[src/rtl/keypad_pkg.sv]
// keypad_pkg: key codes, raw scan-result encoding, debounce states and the
// PmodKYPD row/column to key-code map shared by the keypad scanner blocks.
package keypad_pkg;

  localparam logic [3:0] KEY_0 = 4'h0;
  localparam logic [3:0] KEY_1 = 4'h1;
  localparam logic [3:0] KEY_2 = 4'h2;
  localparam logic [3:0] KEY_3 = 4'h3;
  localparam logic [3:0] KEY_4 = 4'h4;
  localparam logic [3:0] KEY_5 = 4'h5;
  localparam logic [3:0] KEY_6 = 4'h6;
  localparam logic [3:0] KEY_7 = 4'h7;
  localparam logic [3:0] KEY_8 = 4'h8;
  localparam logic [3:0] KEY_9 = 4'h9;
  localparam logic [3:0] KEY_A = 4'hA;
  localparam logic [3:0] KEY_B = 4'hB;
  localparam logic [3:0] KEY_C = 4'hC;
  localparam logic [3:0] KEY_D = 4'hD;
  localparam logic [3:0] KEY_E = 4'hE;
  localparam logic [3:0] KEY_F = 4'hF;

  // raw result: bit4=0 -> single key in [3:0]; bit4=1 -> special sentinel
  localparam logic [4:0] RAW_NONE  = 5'h10;
  localparam logic [4:0] RAW_MULTI = 5'h11;

  typedef enum logic [1:0] {
    IDLE         = 2'd0,
    PRESS_WAIT   = 2'd1,
    HELD         = 2'd2,
    RELEASE_WAIT = 2'd3
  } db_state_t;

  function automatic logic [3:0] keymap(input logic [1:0] r, input logic [1:0] c);
    logic [3:0] code;
    case ({r, c})
      4'b00_00: code = KEY_1;
      4'b00_01: code = KEY_2;
      4'b00_10: code = KEY_3;
      4'b00_11: code = KEY_A;
      4'b01_00: code = KEY_4;
      4'b01_01: code = KEY_5;
      4'b01_10: code = KEY_6;
      4'b01_11: code = KEY_B;
      4'b10_00: code = KEY_7;
      4'b10_01: code = KEY_8;
      4'b10_10: code = KEY_9;
      4'b10_11: code = KEY_C;
      4'b11_00: code = KEY_0;
      4'b11_01: code = KEY_F;
      4'b11_10: code = KEY_E;
      default:  code = KEY_D;
    endcase
    return code;
  endfunction

endpackage

[src/rtl/keypad_debounce.sv]
// keypad_debounce: turns one raw result per full scan into a single
// qualified key code per physical press.
// Optional auto-repeat while held: define KEYPAD_REPEAT_EN.
//
// state        | meaning
// IDLE         | no key accepted, waiting for a single key
// PRESS_WAIT   | same single key seen cnt consecutive scans
// HELD         | key reported, waiting for release
// RELEASE_WAIT | no key seen cnt consecutive scans
module keypad_debounce
  import keypad_pkg::*;
#(
  parameter int DEBOUNCE_SCANS = 4,
  parameter int REPEAT_DELAY   = 500,
  parameter int REPEAT_PERIOD  = 100
) (
  input  logic       clk,
  input  logic       rst,
  input  logic       scan_stb,
  input  logic [4:0] raw,
  output logic [3:0] decode,
  output logic       key_valid
);

  localparam logic [3:0] DB_TARGET = 4'(DEBOUNCE_SCANS);

  db_state_t  state;
  logic [3:0] cand;
  logic [3:0] cnt;
  logic       is_single;
  logic       is_cand;
  logic       is_none;

  assign is_single = ~raw[4];
  assign is_cand   = (raw == {1'b0, cand});
  assign is_none   = (raw == RAW_NONE);

`ifdef KEYPAD_REPEAT_EN
  // down-counter to the next repeat; first reload is one short because the
  // accepting scan already counts as the first held scan
  localparam logic [15:0] RPT_FIRST = (REPEAT_DELAY > 1) ? 16'(REPEAT_DELAY - 1) : 16'd1;
  localparam logic [15:0] RPT_NEXT  = (REPEAT_PERIOD > 0) ? 16'(REPEAT_PERIOD) : 16'd1;
  logic [15:0] rpt_cnt;
`else
  // repeat timing parameters have no effect in this build
  logic unused_rpt;
  assign unused_rpt = (REPEAT_DELAY + REPEAT_PERIOD) != 0;
`endif

  // debounce FSM, advanced only on the per-scan strobe
  always_ff @(posedge clk or negedge rst) begin
    if (!rst) begin
      state     <= IDLE;
      cand      <= 4'h0;
      cnt       <= 4'h0;
      decode    <= 4'h0;
      key_valid <= 1'b0;
`ifdef KEYPAD_REPEAT_EN
      rpt_cnt   <= 16'd0;
`endif
    end else begin
      key_valid <= 1'b0;
      if (scan_stb) begin
        case (state)
          IDLE: begin
            if (is_single) begin
              cand <= raw[3:0];
              if (DB_TARGET == 4'd1) begin
                decode    <= raw[3:0];
                key_valid <= 1'b1;
                cnt       <= DB_TARGET;
                state     <= HELD;
`ifdef KEYPAD_REPEAT_EN
                rpt_cnt   <= RPT_FIRST;
`endif
              end else begin
                cnt   <= 4'd1;
                state <= PRESS_WAIT;
              end
            end
          end
          PRESS_WAIT: begin
            if (is_cand) begin
              if (cnt + 4'd1 == DB_TARGET) begin
                decode    <= cand;
                key_valid <= 1'b1;
                cnt       <= DB_TARGET;
                state     <= HELD;
`ifdef KEYPAD_REPEAT_EN
                rpt_cnt   <= RPT_FIRST;
`endif
              end else begin
                cnt <= cnt + 4'd1;
              end
            end else begin
              state <= IDLE;
            end
          end
          HELD: begin
            if (is_none) begin
              cnt   <= 4'd1;
              state <= (DB_TARGET == 4'd1) ? IDLE : RELEASE_WAIT;
            end
`ifdef KEYPAD_REPEAT_EN
            else if (is_cand) begin
              if (rpt_cnt == 16'd1) begin
                key_valid <= 1'b1;
                rpt_cnt   <= RPT_NEXT;
              end else begin
                rpt_cnt <= rpt_cnt - 16'd1;
              end
            end
`endif
          end
          RELEASE_WAIT: begin
            if (is_none) begin
              if (cnt + 4'd1 == DB_TARGET) state <= IDLE;
              else                         cnt   <= cnt + 4'd1;
            end else if (is_cand) begin
              state <= HELD;
            end else begin
              cnt <= 4'd1;
            end
          end
          default: state <= IDLE;
        endcase
      end
    end
  end

endmodule

[src/rtl/keypad_scanner.sv]
// keypad_scanner: drives the PmodKYPD columns one at a time, synchronises
// the rows and reduces each full scan to one raw result for the debouncer.
// Optional auto-repeat while held: define KEYPAD_REPEAT_EN.
module keypad_scanner
  import keypad_pkg::*;
#(
  parameter int SCAN_DIV       = 100000,
  parameter int DEBOUNCE_SCANS = 4,
  parameter int REPEAT_DELAY   = 500,
  parameter int REPEAT_PERIOD  = 100
) (
  input  logic       clk,
  input  logic       rst,
  input  logic [3:0] row,
  output logic [3:0] col,
  output logic [3:0] decode,
  output logic       key_valid
);

  localparam int DIV_W = $clog2(SCAN_DIV);
  localparam logic [DIV_W-1:0] DIV_LAST = DIV_W'(SCAN_DIV - 1);

  logic [DIV_W-1:0] div_cnt;
  logic [1:0]       col_idx;
  logic [3:0]       row_s1, row_s2;
  logic [1:0]       hit_cnt;
  logic [3:0]       hit_key;
  logic [4:0]       raw_result;
  logic             scan_stb;

  logic [3:0] col_low;
  logic [2:0] col_pop;
  logic [3:0] col_key;
  logic [2:0] hit_sum;
  logic [1:0] acc_cnt;
  logic [3:0] acc_key;
  logic [4:0] raw_next;

  // fold the current column's rows into the running scan tally (0, 1, many)
  always_comb begin
    col_low = ~row_s2;
    col_pop = 3'(col_low[0]) + 3'(col_low[1]) + 3'(col_low[2]) + 3'(col_low[3]);
    col_key = 4'h0;
    for (int r = 3; r >= 0; r--) begin
      if (col_low[r]) col_key = keymap(2'(r), col_idx);
    end
    hit_sum  = {1'b0, hit_cnt} + col_pop;
    acc_cnt  = (hit_sum >= 3'd2) ? 2'd2 : hit_sum[1:0];
    acc_key  = (hit_cnt == 2'd0) ? col_key : hit_key;
    case (acc_cnt)
      2'd0:    raw_next = RAW_NONE;
      2'd1:    raw_next = {1'b0, acc_key};
      default: raw_next = RAW_MULTI;
    endcase
  end

  // row synchroniser, column divider/rotation and end-of-scan result capture
  always_ff @(posedge clk or negedge rst) begin
    if (!rst) begin
      row_s1     <= 4'hF;
      row_s2     <= 4'hF;
      div_cnt    <= '0;
      col_idx    <= 2'd0;
      col        <= 4'b1110;
      hit_cnt    <= 2'd0;
      hit_key    <= 4'h0;
      raw_result <= RAW_NONE;
      scan_stb   <= 1'b0;
    end else begin
      row_s1   <= row;
      row_s2   <= row_s1;
      scan_stb <= 1'b0;
      if (div_cnt == DIV_LAST) begin
        div_cnt <= '0;
        col_idx <= col_idx + 2'd1;
        col     <= {col[2:0], col[3]};
        if (col_idx == 2'd3) begin
          raw_result <= raw_next;
          scan_stb   <= 1'b1;
          hit_cnt    <= 2'd0;
          hit_key    <= 4'h0;
        end else begin
          hit_cnt <= acc_cnt;
          hit_key <= acc_key;
        end
      end else begin
        div_cnt <= div_cnt + 1'b1;
      end
    end
  end

  keypad_debounce #(
    .DEBOUNCE_SCANS(DEBOUNCE_SCANS),
    .REPEAT_DELAY  (REPEAT_DELAY),
    .REPEAT_PERIOD (REPEAT_PERIOD)
  ) u_debounce (
    .clk      (clk),
    .rst      (rst),
    .scan_stb (scan_stb),
    .raw      (raw_result),
    .decode   (decode),
    .key_valid(key_valid)
  );

endmodule

[config.mk]
export PLATFORM = ihp-sg13g2
export DESIGN_NAME = keypad_scanner
export DESIGN_NICKNAME = d
export VERILOG_FILES = /design/src/rtl/keypad_pkg.sv /design/src/rtl/keypad_debounce.sv /design/src/rtl/keypad_scanner.sv
export SDC_FILE = /design/constraint.sdc
export NUM_CORES = 1
export LEC_CHECK = 0
export ABC_CLOCK_PERIOD_IN_PS = 1400
export BUFFER_PORTS_ARGS = -buffer_cell sg13g2_buf_2
export CAP_MARGIN = 20
export CORE_ASPECT_RATIO = 0.6
export CORE_MARGIN = 22
export CORE_UTILIZATION = 61
export CTS_BUF_LIST = sg13g2_buf_8
export CTS_CLUSTER_DIAMETER = 30
export DETAILED_ROUTE_END_ITERATION = 10
export PLACE_DENSITY = 0.94
export SETUP_SLACK_MARGIN = 0.5
export SYNTH_ARGS = -nofsm -noshare
export SYNTH_HDL_FRONTEND = slang
export SYNTH_SLANG_ARGS = --single-unit
[constraint.sdc]
create_clock -name clk -period 1.4 [get_ports clk]
set_input_delay 0.14 -clock clk [delete_from_list [all_inputs] [get_ports clk]]
set_output_delay 0.14 -clock clk [all_outputs]
set_load 0.1 [all_outputs]
==> flow_summary.yaml, run 1 <==
sta:
  max_slew.worst_pin.slew_ns: 0.294
  drv_fanout: 1
  tns_ns: 0
  whs_ns: 0.0187
  fin_crit_sh_pct: 86.8
  drv_slew: 0
  slew_headroom_pct: 88.3
  finalCriticalPeriod_ns: 1.22
  rsz0062_at_grt: "true"
  max_freq_ghz: 0.823
  finalHoldViolations: 0
  finalClockSkew_ns: 0.00815
  setup_violations: 0
power:
  total_power_uw: 3760
  power_density_nw_per_um2: 590
  ir_drop_uv: 13900
  power.leakage_uw: 0.158
grt:
  grt_start_max_net_pins: 17
  grt_overflow_total: 0
  grt_pass1_wl_um: 14700
  antenna_found_initial: 0
  grt_pass1_vias: 2351
  track_usage_pct: 7.15
yosys:
  syn_inst: 286
  synth_fp_nets: 292
  synth_area_per_cell_um2: 17.6
  yosysMostFrequentCell: "dfrbpq_1"
  synth_top_area_share_pct: 56.4
  yosys.cell_types.count: 28
  synth.top_cells.by_area: "dfrbpq_1 (56%), o21ai_1 (4.3%), nand2_1 (4.2%)"
  ys_ff_latch: 58
  ys_top_cells_by_count: "dfrbpq_1 (58), nand2_1 (29), inv_1 (25), o21ai_1 (24), nor2_1 (16)"
  yosysTopAreaCell: "dfrbpq_1"
  syn-cell-area_um2: 5040
  synthFlopType: "dfrbpq_1"
  yosysWarnings: 1
  seq_area_frac_synth_pct: 56.4
drt:
  route.detailed.drc: 0
  wl_um: 10000
  num_vias: 2483
  wl_per_cell_um: 26.1
  firstDrtPassIters: 4
  drt-initial-drc-count: 143
  avgViaCountPerCell: 6.45
  ant_nets: 0
worst_setup_path:
  crit_end: "u_debounce.cnt[1]$_DFFE_PN0P_"
  endpoint_kind: "flip-flop"
  slowest_delay_ns: 0.22
  worst_setup_path_start_kind: "flip-flop"
  r2r-start: "raw_result[1]$_DFFE_PN0P_"
  ff2ff_setup_slack_ns: 0.18
  critPathMaxFanout: 5
  rr_endpoint: "u_debounce.cnt[1]$_DFFE_PN0P_"
  crit_family: "simple AND/OR/NAND/NOR gates"
  cp_num_buf_inv: 1
  path_cells: "xor2_1, nor4_2, a221oi_1, nand3b_1, buf_4, nand4_1, a22oi_1"
  arrival_ns: 1.31
  path_depth: 7
  reg2reg_depth: 7
  critPathKind: "reg2reg"
  cp_slowest_cell: "a221oi_1"
  cp-startpoint: "raw_result[1]$_DFFE_PN0P_"
  critPathRequiredTime_ns: 1.50
floorplan:
  num_io_pins: 15
  die_x_um: 161
  start_util_pct: 63.3
  dieHeight_um: 114
  tap_cells: 0
  die_area_um2: 18500
  core_area_um2: 7970
  rows: 18
finish:
  nets: 380
  syn2layout_area_growth_pct: 26.5
  final_util_pct: 80.0
  drive_above_1_share_pct: 29.4
  diodes: 0
cts:
  cts_sinks: 58
  clk_latency_ns: 0.22
  ctsLongestPathBuffers: 2
  cts.htree.levels: 4
  cts-root-buf: "buf_8"
  cts_inserted_buffers: 17
  path_clk_slew_ns: 0.03
  cts_tree: "done"
run_status:
  status: "finished with violations"
  violations: "max-fanout violations"
min_path:
  hp-class: "in2reg"
placement:
  place_congestion: 0.510
  dp_hpwl_um: 5870
  port_buffers: 14
job:
  drv_cap: 0
worst min-delay path by stage:
stage	start	end	slack, ns	cells past startpoint
finish	row[2]	row_s1[2]$_DFF_PN1_	0.02	2
CTS	row[0]	row_s1[0]$_DFF_PN1_	0.01	2
floorplan	row_s1[0]$_DFF_PN1_	row_s2[0]$_DFF_PN1_	0.18	0
global placement	row_s1[3]$_DFF_PN1_	row_s2[3]$_DFF_PN1_	0.18	0
global route	row[2]	row_s1[2]$_DFF_PN1_	-0.0006	2
detailed placement	row_s1[2]$_DFF_PN1_	row_s2[2]$_DFF_PN1_	0.18	0
area by class of cell:
| class | instances | area [µm²] |
|---|---|---|
| Fill cell | 262 | 1590 |
| Timing Repair Buffer | 80 | 766 |
| Sequential cell | 58 | 2890 |
| Multi-Input combinational cell | 192 | 2120 |
| Inverter | 25 | 138 |
| Clock inverter | 13 | 70.8 |
| Clock buffer | 17 | 401 |
logic make-up (layout without fill, tap and decap cells):
| kind of cell | after synthesis | after routing | share of synthesized area, % |
|---|---|---|---|
| muxes | 8 | 8 | 2.92 |
| buffers and inverters | 36 | 135 | 4.36 |
| DFF | 58 | 58 | 56.4 |
| xor gates and xnor gates | 25 | 25 | 7.20 |
| AOI/OAI and AO/OA | 49 | 49 | 9.57 |
| and+or+nand+nor | 110 | 110 | 19.6 |
metal layers:
metal	wire [µm]	part of all wire (%)	GRT usage, %
Metal5	3	0.030	0
Metal4	774	7.7	0.522
Metal3	4140	41	10.6
Metal2	5120	51	18.8
flip-flops by register name, indices dropped and copies added, names as in the netlist:
| name | cells |
|---|---|
| col | 4 |
| col_idx | 2 |
| u_debounce.decode | 4 |
| u_debounce.cnt | 4 |
| u_debounce.key_valid | 1 |
| scan_stb | 1 |
| hit_key | 4 |
| u_debounce.cand | 4 |
| hit_cnt | 2 |
| raw_result | 5 |
| row_s2 | 4 |
| div_cnt | 17 |
| row_s1 | 4 |
| u_debounce.state | 2 |
stage by stage:
step	setup WS, ns	cell area, µm²	cells
after floorplan	0.251	5170	286
after global placement	0.170	5330	308
after detailed placement	0.0867	5330	308
after CTS	0.203	6100	364
after global routing	0.104	6380	385
final	0.185	6380	385
placed cells by master, fill, tap and decap left out, types with 6 or more instances in the layout:
master    instances
nand2_2          14
buf_1            44
nor2_2            9
nand2_1          15
inv_1            37
buf_8            20
buf_2            25
buf_4             6
nor2_1            8
dfrbpq_1         33
nand3_1          13
a21oi_1          11
o21ai_1          24
and2_1            6
mux2_1            7
a22oi_1           7
or2_1             6
nand4_1           8
dfrbpq_2         25
xor2_1           14
xnor2_1          11
power breakdown:
| group | total, µW | internal, µW | switching [µW] |
|---|---|---|---|
| Combinational | 79.9 | 32.0 | 47.9 |
| Sequential | 2250 | 2240 | 7.16 |
| Clock | 1430 | 909 | 525 |
timing repair:
item,in CTS,in global routing
cloned,0,0
hold buffers,0,1
resized for setup,31,24
hold endpoints to repair,0,1
setup buffers,26,20
pin swaps,19,15
setup endpoints to repair,44,45
(Power assumes the default switching activity.)
==> inputs of run 2 (changes only) <==
--- a/config.mk
+++ b/config.mk
@@ -14,7 +14,7 @@
 export CTS_BUF_LIST = sg13g2_buf_8
 export CTS_CLUSTER_DIAMETER = 30
 export DETAILED_ROUTE_END_ITERATION = 10
-export PLACE_DENSITY = 0.94
+export PLACE_DENSITY = 0.93
 export SETUP_SLACK_MARGIN = 0.5
 export SYNTH_ARGS = -nofsm -noshare
 export SYNTH_HDL_FRONTEND = slang
==> run 2 against run 1 <==
Compared with the run above: the flow still finishes with violations (max-fanout violations); die area did not move; design area up 6.1%; global-route usage is 0.26 points higher; wire length is 17% higher; critical path depth up 1; sequential power barely moved; worst setup slack worse by 0.090 ns; non-clock buffer count rose by 27; worst hold slack improved by 0.0047 ns; clock power about the same; first-iteration DRC count rose by 84%; critical path type unchanged; critical endpoint is now hit_cnt[1]$_DFFE_PN0P_; largest cell class unchanged.
==> flow_summary.yaml, run 2 (synthesized netlist as in run 1, its figures left out) <==
run_status:
  status: "finished with violations"
  violations: "max-fanout violations"
floorplan:
  num_io_pins: 15
  dieHeight_um: 114
  core_area_um2: 7970
  die_x_um: 161
  start_util_pct: 63.3
  rows: 18
  die_area_um2: 18500
  tap_cells: 0
sta:
  finalCriticalPeriod_ns: 1.31
  finalHoldViolations: 0
  fin_crit_sh_pct: 93.2
  drv_slew: 0
  fin_ws_ns: 0.0946
  max_freq_ghz: 0.766
  max_slew.worst_pin.slew_ns: 0.236
  tns_ns: 0
  drv_fanout: 1
  finalClockSkew_ns: 0.00712
  rsz0062_at_grt: "true"
  slew_headroom_pct: 90.6
  setup_violations: 0
worst_setup_path:
  cp_num_buf_inv: 3
  rr_endpoint: "hit_cnt[1]$_DFFE_PN0P_"
  path_cells: "nand2b_1, nor4_2, buf_1, and3_2, buf_8, buf_8, a21oi_2, nor2_2"
  critPathMaxFanout: 4
  reg2reg_depth: 8
  slowest_delay_ns: 0.23
  ff2ff_setup_slack_ns: 0.09
  critPathRequiredTime_ns: 1.49
  arrival_ns: 1.40
  path_depth: 8
  endpoint_kind: "flip-flop"
  r2r-start: "div_cnt[7]$_DFF_PN0_"
  worst_setup_path_start_kind: "flip-flop"
  critPathKind: "reg2reg"
  cp_slowest_cell: "dfrbpq_1"
  crit_family: "simple AND/OR/NAND/NOR gates"
  crit_top_cell: "buf_8"
drt:
  wl_per_cell_um: 28.5
  drt-initial-drc-count: 263
  num_vias: 2747
  wl_um: 11800
  dr_wl_metal4_um: 1350
  ant_nets: 0
  firstDrtPassIters: 5
  route.detailed.drc: 0
  dr_wl_metal3_um: 4640
  avgViaCountPerCell: 6.64
  wl_metal2_um: 5740
job:
  drv_cap: 0
power:
  power.switching_uw: 596
  power.leakage_uw: 0.144
  switching_share_pct: 15.8
  power_density_nw_per_um2: 559
  power_frac_comb_pct: 2.3
  p_int_uw: 3190
  ir_drop_uv: 6720
  seqPwrFrac_pct: 59.4
  p_clk_share_pct: 38.3
grt:
  grt_pass1_vias: 2408
  grt_start_max_net_pins: 17
  grt_overflow_total: 0
  track_usage_pct: 7.42
  antenna_found_initial: 0
  grt_pass1_wl_um: 15000
finish:
  largest_reg_flops: 17
  reg_top3: "div_cnt x17, raw_result x5"
  syn2layout_area_growth_pct: 34.2
  drive_above_1_share_pct: 30.4
  layout_common_cells: "buf_1 (68), inv_1 (38), dfrbpq_1 (34)"
  regMostFlops: "div_cnt"
  layout_commonest_cell: "buf_1"
  nets: 407
  stdcell_area_um2: 6760
  diodes: 0
placement:
  place_congestion: 0.505
  port_buffers: 14
  dpl_worst_slack_ns: 0.105
  place_area_um2: 5340
  dp_hpwl_um: 5660
cts:
  path_clk_slew_ns: 0.03
  cts.htree.levels: 4
  ctsLongestPathBuffers: 2
  cts-root-buf: "buf_8"
  cts_sinks: 58
  cts_inserted_buffers: 17
  clk_latency_ns: 0.23
  cts_tree: "done"
min_path:
  hp-class: "in2reg"
  whs_path_depth: 2
  holdCritStartpoint: "row[3]"
  whs_endpoint: "row_s1[3]$_DFF_PN1_"
## run 2: what timing repair did
action,in CTS,in global routing
setup buffers,33,36
pin swaps,27,19
hold buffers,0,2
hold endpoints to repair,0,2
endpoints found under the setup margin,44,46
resized for setup,39,35
## run 2: power groups by stage
stage	combinational (µW)	clock (µW)	sequential, µW
after CTS	71.3	1440	2240
after global routing	94.0	1530	2250
after floorplan	34.5	0	2260
final	87.1	1450	2250
after global placement	67.9	0	2260
after detailed placement	70.2	0	2260
## run 2: worst max path at each step
stage / from / end / slack [ns]
floorplan: u_debounce.cand[1]$_DFFE_PN0P_ / u_debounce.cnt[0]$_DFFE_PN0P_ / 0.25
global placement: raw_result[2]$_DFFE_PN0P_ / u_debounce.cnt[1]$_DFFE_PN0P_ / 0.16
detailed placement: div_cnt[2]$_DFF_PN0_ / raw_result[0]$_DFFE_PN0P_ / 0.10
CTS: raw_result[2]$_DFFE_PN0P_ / u_debounce.cnt[1]$_DFFE_PN0P_ / 0.24
global route: div_cnt[7]$_DFF_PN0_ / raw_result[3]$_DFFE_PN0P_ / 0.01
finish: div_cnt[7]$_DFF_PN0_ / hit_cnt[1]$_DFFE_PN0P_ / 0.09
## run 2: stage by stage
stage | utilization, % | total power, µW | hold WS, ns | instances
final | 84.9 | 3780 | 0.0234 | 414
after global routing | 84.9 | 3870 | 0.00385 | 414
after CTS | 78.5 | 3760 | 0.00635 | 376
after detailed placement | 67.1 | 2330 | 0.184 | 311
after global placement | 67.1 | 2330 | 0.184 | 311
after floorplan | - | 2290 | 0.184 | 286
## run 2: area by class of cell
cell class                      instances  area (µm²)
Sequential cell                        58        2880
Multi-Input combinational cell        192        2170
Fill cell                             228        1200
Timing Repair Buffer                  107        1090
Clock buffer                           17         401
Inverter                               25         140
Clock inverter                         15        81.6
## run 2: per-layer routing
metal / GRT usage (%) / up-vias / share of wire (%)
Metal1: - / 1255 / -
Metal2: 19.9 / 1271 / 49
Metal3: 10.9 / 218 / 39
Metal4: 0.209 / 3 / 11
Metal5: 0 / - / 0.37
## run 2: worst register-to-register path, stage delays in order (launching register included)
cell and delay [ns]:
dfrbpq_1 0.23, nand2b_1 0.12, nor4_2 0.21, buf_1 0.12, and3_2 0.19, buf_8 0.10, buf_8 0.07, a21oi_2 0.07
nor2_2 0.07
